[config.mk]
export PLATFORM = asap7
export DESIGN_NAME = mem_stage_lsu
export DESIGN_NICKNAME = d
export VERILOG_FILES = /design/src/rtl/mem_stage_lsu.sv
export SDC_FILE = /design/constraint.sdc
export NUM_CORES = 1
export LEC_CHECK = 0
export ABC_AREA = 1
export BUFFER_PORTS_ARGS = -buffer_cell BUFx3_ASAP7_75t_R
export CORE_MARGIN = 1
export CORE_UTILIZATION = 53
export CORNER = TC
export CTS_CLUSTER_DIAMETER = 15
export DETAILED_ROUTE_END_ITERATION = 16
export PLACE_DENSITY = 0.9
export SLEW_MARGIN = 20
export SYNTH_ARGS = -nofsm -noshare
export SYNTH_HDL_FRONTEND = slang
export SYNTH_SLANG_ARGS = --single-unit
[constraint.sdc]
# times in ps, capacitances in fF
create_clock -name clk -period 490 [get_ports clk]
set_clock_uncertainty 20 [all_clocks]
set_input_delay 73.5 -clock clk [delete_from_list [all_inputs] [get_ports clk]]
set_output_delay 73.5 -clock clk [all_outputs]
set_load 0.5 [all_outputs]
[src/rtl/mem_stage_lsu.sv]
// rtl/mem_stage_lsu.sv - MEM-stage load/store unit driving a req/gnt/rvalid data memory
//
// Purpose: turns the registered MEM-stage op/funct3/address/store data into a
// single-port data-memory access, stalls the pipeline while the access is in
// flight and presents the extracted, extended load result to the MEM/WB path.
//
// Ports:
//   clk, rst                     clock, asynchronous active-high reset
//   M_valid, M_op, M_funct3      MEM-stage instruction valid, opcode, size/sign
//   M_alu_out, M_dm_data         effective byte address, store source data
//   dm_req, dm_we, dm_addr       memory request, write enable, word address
//   dm_bweb, dm_wdata            active-low per-bit write mask, replicated data
//   dm_gnt, dm_rvalid, dm_rdata  memory grant, read valid, read data
//   M_ld_data, M_ld_valid        registered load result, one-cycle valid pulse
//   M_stall                      freeze IF..EX/MEM registers
//   M_misalign                   misaligned access flag
//
// Optional feature macro: LSU_MISALIGN_TRAP_EN
//   defined   - misaligned H/W accesses raise M_misalign and issue no request
//   undefined - low address bits beyond the access size are ignored, M_misalign = 0

module mem_stage_lsu #(
  parameter int         DM_AW    = 14,
  parameter logic [6:0] LOAD_OP  = 7'b0000011,
  parameter logic [6:0] STORE_OP = 7'b0100011
) (
  input  logic             clk,
  input  logic             rst,
  input  logic             M_valid,
  input  logic [6:0]       M_op,
  input  logic [2:0]       M_funct3,
  input  logic [31:0]      M_alu_out,
  input  logic [31:0]      M_dm_data,
  output logic             dm_req,
  output logic             dm_we,
  output logic [DM_AW-1:0] dm_addr,
  output logic [31:0]      dm_bweb,
  output logic [31:0]      dm_wdata,
  input  logic             dm_gnt,
  input  logic             dm_rvalid,
  input  logic [31:0]      dm_rdata,
  output logic [31:0]      M_ld_data,
  output logic             M_ld_valid,
  output logic             M_stall,
  output logic             M_misalign
);

  localparam logic [6:0] FLW_OP = 7'b0000111;
  localparam logic [6:0] FSW_OP = 7'b0100111;

  typedef enum logic [1:0] {IDLE, REQ, WAIT, DONE} state_t;

  state_t      state_q, state_d;
  logic [31:0] ld_data_q, ld_data_d;
  logic        ld_valid_q, ld_valid_d;

  logic        is_fp, is_load, is_store, access;
  logic        sz_byte, sz_half, sz_word, ld_signed;
  logic [1:0]  a;
  logic [4:0]  lane_sh;
  logic        misalign;
  logic [31:0] st_bweb, st_wdata;
  logic [31:0] rd_shift, ld_ext;
  logic        req, stall, mis;

  // Address bits above the data-memory window are not used by this block.
  logic unused_addr_hi;
  assign unused_addr_hi = ^M_alu_out[31:DM_AW+2];

  // Decode. FP loads/stores are always word accesses regardless of funct3.
  always_comb begin
    is_fp     = (M_op == FLW_OP) || (M_op == FSW_OP);
    is_load   = (M_op == LOAD_OP)  || (M_op == FLW_OP);
    is_store  = (M_op == STORE_OP) || (M_op == FSW_OP);
    access    = M_valid && (is_load || is_store);
    // funct3[1:0]: 00 byte, 01 half, anything else (incl. unknown codes) word
    sz_byte   = !is_fp && (M_funct3[1:0] == 2'b00);
    sz_half   = !is_fp && (M_funct3[1:0] == 2'b01);
    sz_word   = !sz_byte && !sz_half;
    ld_signed = !M_funct3[2];
    a         = M_alu_out[1:0];
    lane_sh   = {a, 3'b000};
  end

`ifdef LSU_MISALIGN_TRAP_EN
  assign misalign = (sz_half && a[0]) || (sz_word && (a != 2'b00));
`else
  assign misalign = 1'b0;
`endif

  // Store lane mask / replicated data.
  always_comb begin
    st_bweb  = 32'h0000_0000;
    st_wdata = M_dm_data;
    if (sz_byte) begin
      st_bweb  = ~(32'h0000_00FF << lane_sh);
      st_wdata = {4{M_dm_data[7:0]}};
    end else if (sz_half) begin
      st_bweb  = a[1] ? 32'h0000_FFFF : 32'hFFFF_0000;
      st_wdata = {2{M_dm_data[15:0]}};
    end
  end

  // Load extraction and sign/zero extension.
  always_comb begin
    rd_shift = dm_rdata >> lane_sh;
    ld_ext   = dm_rdata;
    if (sz_byte) begin
      ld_ext = {{24{ld_signed & rd_shift[7]}}, rd_shift[7:0]};
    end else if (sz_half) begin
      ld_ext = a[1] ? {{16{ld_signed & dm_rdata[31]}}, dm_rdata[31:16]}
                    : {{16{ld_signed & dm_rdata[15]}}, dm_rdata[15:0]};
    end
  end

  // Next state and control.
  always_comb begin
    state_d    = state_q;
    ld_data_d  = ld_data_q;
    ld_valid_d = 1'b0;
    req        = 1'b0;
    stall      = 1'b0;
    mis        = 1'b0;
    unique case (state_q)
      IDLE: begin
        if (access) begin
          if (misalign) begin
            mis = 1'b1;
            if (is_load) ld_data_d = 32'h0000_0000;
          end else begin
            req = 1'b1;
            if (dm_gnt) begin
              // Stores retire in the grant cycle without stalling.
              if (is_load) begin
                state_d = WAIT;
                stall   = 1'b1;
              end
            end else begin
              state_d = REQ;
              stall   = 1'b1;
            end
          end
        end
      end
      REQ: begin
        req   = 1'b1;
        stall = 1'b1;
        if (dm_gnt) state_d = is_store ? DONE : WAIT;
      end
      WAIT: begin
        stall = 1'b1;
        if (dm_rvalid) begin
          ld_data_d  = ld_ext;
          ld_valid_d = 1'b1;
          state_d    = DONE;
        end
      end
      DONE: begin
        state_d = IDLE;
      end
      default: state_d = IDLE;
    endcase
  end

  always_ff @(posedge clk or posedge rst) begin
    if (rst) begin
      state_q    <= IDLE;
      ld_data_q  <= 32'h0000_0000;
      ld_valid_q <= 1'b0;
    end else begin
      state_q    <= state_d;
      ld_data_q  <= ld_data_d;
      ld_valid_q <= ld_valid_d;
    end
  end

  // Memory-side outputs are combinational from the held MEM-stage inputs, so
  // they stay constant across REQ; gating with rst keeps reset values visible
  // while reset is asserted.
  always_comb begin
    dm_req   = req && !rst;
    dm_we    = dm_req && is_store;
    dm_addr  = dm_req ? M_alu_out[DM_AW+1:2] : '0;
    dm_bweb  = dm_we ? st_bweb : 32'hFFFF_FFFF;
    dm_wdata = dm_we ? st_wdata : 32'h0000_0000;
  end

  assign M_ld_data  = ld_data_q;
  assign M_ld_valid = ld_valid_q;
  assign M_stall    = stall && !rst;
  assign M_misalign = mis && !rst;

endmodule

==> results.toml, run 1 <==
[run_status]
status = "finished, final reports clean"

[worst_setup_path]
cpPeakStageDelay_ps = 84
path_cells = "INVx2, NOR2x1, NAND3x2, BUFx3, BUFx6f, AOI21x1, BUFx3"
cp.depth = 7
reg2reg_from = "state_q[1]"
slowest_stage = "DFFASRHQNx1"
crit_top_cell = "BUFx3"
path_buf_inv = 4
arrival_ps = 356
reg2reg_depth = 5
end_kind = "primary output"
crit_type = "reg2out"
required_ps = 397
crit_fanout = 16
critPathLaunchType = "flop"
cp-startpoint = "state_q[1]"
path_delay_family = "simple AND/OR/NAND/NOR gates"

[logic_synthesis]
synthTopCellsByArea = "DFFASRHQNx1 23%, AOI21x1 15%, NOR2x1 10%"
async_reset_ff_frac = 1.00
ys_warn_count = 1
synthCells = 523
ys_seq_area_frac = 0.226
synth_top_area_cell = "DFFASRHQNx1"
avgSynthCellArea_um2 = 0.112
synth_cell_types = 28
synth_seq_cells = 35
synth-main-ff-cell = "DFFASRHQNx1"
synth_area_um2 = 58.6
yosysTopAreaCellShare = 0.226

[timing]
fin_hold_ws_ps = 29.2
maxSlewViolCount = 0
tns_ps = 0
final-setup-viol-count = 0
finalCriticalPeriod_ps = 450
worstMarginPinSlew_ps = 192
rsz0062_at_grt = "false"
max-slew-margin-rel = 0.399
fin_crit_sh = 0.918
fmax_mhz = 2220
finalHoldViolations = 0

[grt]
grt-ovfl-total = 0
grt_use_total = 0.123
grt_pass1_vias = 5189
grt_max_degree = 36
grt_pass1_wl_um = 2450

[power]
vdd_drop_max_v = 0.00422
p_sw_uw = 207
pwr-share-seq = 0.319
swShare = 0.397
pwr_density_cell_nw_per_um2 = 6750
combPwrFrac = 0.577
clkPwrFrac = 0.103
leakage_nw = 66.8
internal_power_uw = 315

[clock_tree]
postCtsHoldBufs = 0
cts-root-buf = "BUFx2"
clock_latency_ps = 53
cts_tree = "done"
cts.clk_slew.worst_paths_ps = 34
cts_resized = 0
numCtsBuffers = 5
cts.sinks = 35
htreeDepth = 2
clockBufferDepth = 2

[min_path]
hold_path_class = "in2reg"
min_from = "dm_rvalid"
holdPathStages = 3

[final_layout]
n_antenna_cell = 0
syn2layout_area_growth_pct = 32.0
final_cell_mix = "223 x BUFx3, 82 x INVx1, 77 x AOI21x1"
nets = 839
fillerInstances = 558
final_common_cell = "BUFx3"
layout-drive-gt1-share = 0.359

[floorplan]
rows = 38
die_x_um = 12.5
core_um2 = 107
die-area_um2 = 157
die_y_um = 12.5
start_util = 0.546
pin_count = 226

[placed_design]
port_buffers = 208
gp_congestion = 0.588
dpl.hpwl_um = 1300

[drt]
ant_nets = 0
first_iter_violations = 44
drc_errors = 0
drt_pass1_iterations = 4
vias_per_cell = 6.40
vias = 5154
wl_per_cell_um = 1.96
wirelength_um = 1580

[job]
maxCapViolCount = 0
==> tightest hold or removal path, stage by stage <==
cell     delay (ps)
BUFx3            19
AO21x1           22
OAI21x1           8
==> layout make-up <==
class,count,area (um2),share of cell area
Timing Repair Buffer,224,19.7,0.254
Clock buffer,8,0.787,0.0102
Multi-Input combinational cell,340,36.1,0.466
Sequential cell,35,13.3,0.171
Tie cell,36,1.57,0.0203
Inverter,86,3.86,0.0499
Tap cell,76,2.22,0.0286
==> final timing paths <==
kind	to	slack, ps
setup / recovery	dm_wdata[23]	40
hold / removal	M_ld_data[0]	29
setup reg to reg	M_ld_data[25]	175
hold reg to reg	M_ld_data[1]	46
max in group asynchronous	M_ld_data[19]	379
min in group asynchronous	state_q[1]	31
==> cells by family (layout without fill, tap and decap cells) <==
| kind of cell | Yosys count | after routing | synth area share |
|---|---|---|---|
| buffers and inverters | 146 | 318 | 0.157 |
| other | 2 | 36 | 0.00149 |
| DFF | 35 | 35 | 0.226 |
| AOI/OAI and AO/OA | 143 | 143 | 0.277 |
| and+or+nand+nor | 197 | 197 | 0.338 |
==> synth_stat cells (2+ instances only) <==
| library cell | n |
|---|---|
| INVx2 | 2 |
| AOI22x1 | 8 |
| NAND2x2 | 2 |
| BUFx3 | 8 |
| INVx1 | 82 |
| AND3x1 | 15 |
| AOI21x1 | 77 |
| AND2x2 | 7 |
| DFFASRHQNx1 | 35 |
| BUFx2 | 43 |
| BUFx12f | 2 |
| NAND3x1 | 10 |
| OAI21x1 | 33 |
| BUFx6f | 6 |
| OA21x2 | 3 |
| NOR2x1 | 69 |
| NAND2x1 | 68 |
| AND2x4 | 7 |
| NOR3x1 | 11 |
| NOR2x2 | 6 |
| AO21x1 | 22 |
==> power by group through the flow <==
| stage | Sequential, mW | Clock, mW | Combinational (mW) |
|---|---|---|---|
| 5_1_grt | 0.169 | 0.0570 | 0.318 |
| 4_1_cts | 0.167 | 0.0539 | 0.303 |
| 6_report | 0.167 | 0.0541 | 0.301 |
| 3_3_place_gp | 0.169 | 0 | 0.297 |
| 3_5_place_dp | 0.170 | 0 | 0.302 |
| 2_1_floorplan | 0.167 | 0 | 0.196 |
==> layer usage <==
metal,share of wire,vias to the layer above,GRT usage,wire [um]
M7,0,-,0,0
M6,0,0,0,0
M5,0.062,2,0.0423,97
M4,0.16,116,0.0747,257
M3,0.48,423,0.254,756
M2,0.29,2631,0.231,464
M1,-,1982,-,-
==> stage by stage <==
| step | setup slack (ps) | util | area, um2 | cells | power (mW) |
|---|---|---|---|---|---|
| CTS | 44.0 | 0.720 | 77.4 | 805 | 0.524 |
| global route | 27.4 | 0.720 | 77.4 | 805 | 0.544 |
| finish | 40.1 | 0.720 | 77.4 | 805 | 0.522 |
| floorplan | 124 | - | 60.1 | 557 | 0.364 |
| detailed placement | 56.7 | 0.710 | 76.3 | 793 | 0.472 |
| global placement | 67.0 | 0.710 | 76.3 | 793 | 0.467 |
==> registers in the layout (all words and copies together), names as in the netlist <==
| name | flops |
|---|---|
| M_ld_data | 32 |
| state_q | 2 |
| M_ld_valid | 1 |
==> what timing repair did <==
action / 4_1_cts / 5_1_grt
endpoints found under the setup margin: 16 / 0
endpoints found under the hold margin: 0 / 0
setup buffers: 4 / 0
(Power assumes the default switching activity.)
==> inputs of run 2 (changes only) <==
CTS_BUF_LIST = BUFx2_ASAP7_75t_R   (was not set)
==> results.toml, run 2 (synthesis results as in run 1) <==
[floorplan]
core_um2 = 107
start_util = 0.546
pin_count = 226
die-area_um2 = 157
die_y_um = 12.5
rows = 38
die_x_um = 12.5

[worst_setup_path]
end_kind = "primary output"
reg2reg_depth = 5
crit_type = "reg2out"
path_cells = "INVx2, NOR2x1, NAND3x2, BUFx3, BUFx6f, AOI21x1, BUFx3"
critPathLaunchType = "flop"
slowest_stage = "DFFASRHQNx1"
reg2reg_from = "state_q[1]"
arrival_ps = 357
cpPeakStageDelay_ps = 85
crit_top_cell = "BUFx3"
crit_fanout = 16
cp-startpoint = "state_q[1]"
required_ps = 397

[final_layout]
final_common_cell = "BUFx3"
layout-drive-gt1-share = 0.359
syn2layout_area_growth_pct = 31.7
multi_input_area_um2 = 36.1
finalNonFillerCells = 805
nets = 839
fillerInstances = 561
n_antenna_cell = 0
area.sequential_um2 = 13.3
final_cell_mix = "223 x BUFx3, 82 x INVx1, 77 x AOI21x1"
largest_reg_flops = 32

[drt]
ant_nets = 0
wirelength_um = 1570
vias_per_cell = 6.42
route.m4.wl_um = 249
wl_m2_um = 466
drt_pass1_iterations = 4
first_iter_violations = 43
wl_m3_um = 762
vias = 5166
wl_per_cell_um = 1.95
highest_layer = "M5"
drc_errors = 0

[job]
maxCapViolCount = 0

[clock_tree]
clockBufferDepth = 2
cts.sinks = 35
cts_tree = "done"
cts-root-buf = "BUFx2"
cts.clk_slew.worst_paths_ps = 36
numCtsBuffers = 5
htreeDepth = 2
clock_latency_ps = 54

[min_path]
holdPathStages = 3
min_from = "dm_rvalid"
hold_path_class = "in2reg"

[grt]
grt-ovfl-total = 0
grt_max_degree = 36
grt_pass1_vias = 5166
grt_use_total = 0.122
grt_pass1_wl_um = 2440

[power]
pwr_density_cell_nw_per_um2 = 6610
vdd_drop_max_v = 0.00418
leakage_nw = 66.4
power_uw = 511

[timing]
finalCriticalPeriod_ps = 450
worst_slack_ps = 39.7
worstMarginPinSlew_ps = 192
maxSlewViolCount = 0
max-slew-margin-rel = 0.400
rsz0062_at_grt = "false"
fin_hold_ws_ps = 27.5
final-setup-viol-count = 0
fmax_mhz = 2220
tns_ps = 0
finalHoldViolations = 0
fin_crit_sh = 0.919

[run_status]
status = "finished, final reports clean"

[placed_design]
placed_cells = 793
gp_congestion = 0.588
post-place-ws_ps = 56.7
dpl.hpwl_um = 1300
port_buffers = 208
## run 2: worst max-delay path, delay by kind of cell (launching register included)
family / cells / cell delay (ps)
compound gates: 1 / 14
buf+inv: 4 / 98
flops: 1 / 85
simple gates: 2 / 98
## run 2: where the power goes
group          switching [mW]  total, mW  internal [mW]
logic                   0.161      0.302          0.141
registers              0.0186      0.167          0.148
clock network          0.0287     0.0421         0.0134
total                   0.208      0.511          0.303
## run 2: metal layers
layer  vias to the layer above  track usage
M1                        1982            -
M2                        2660        0.234
M3                         423        0.255
M4                         101       0.0716
M5                           0       0.0385
M6                           0            0
M7                           -            0
## run 2: per-stage QoR
step / util / area, um2
finish: 0.718 / 77.2
global placement: 0.710 / 76.3
CTS: 0.718 / 77.2
detailed placement: 0.710 / 76.3
global route: 0.718 / 77.2
floorplan: - / 60.1
## run 2: worst paths after layout
path	end	slack, ps
worst max-delay path	dm_wdata[23]	40
worst min-delay path	M_ld_data[1]	28
worst max register to register	M_ld_data[24]	170
worst min register to register	M_ld_data[1]	46
max in group asynchronous	M_ld_data[24]	377
min in group asynchronous	state_q[1]	30
## run 2: area by class of cell
cell class                 count  area share
multi-input combinational    340       0.467
timing repair buffer         224       0.255
sequential                    35       0.172
inverter                      86      0.0500
tap                           76      0.0287
tie                           36      0.0204
clock buffer                   6     0.00567
clock inverter                 2     0.00151
## run 2: what timing repair did
| item | CTS | global route |
|---|---|---|
| hold buffers | 0 | 0 |
| setup buffers | 4 | 0 |
| endpoints found under the setup margin | 16 | 0 |
| gates resized for setup | 0 | 0 |
| endpoints found under the hold margin | 0 | 0 |
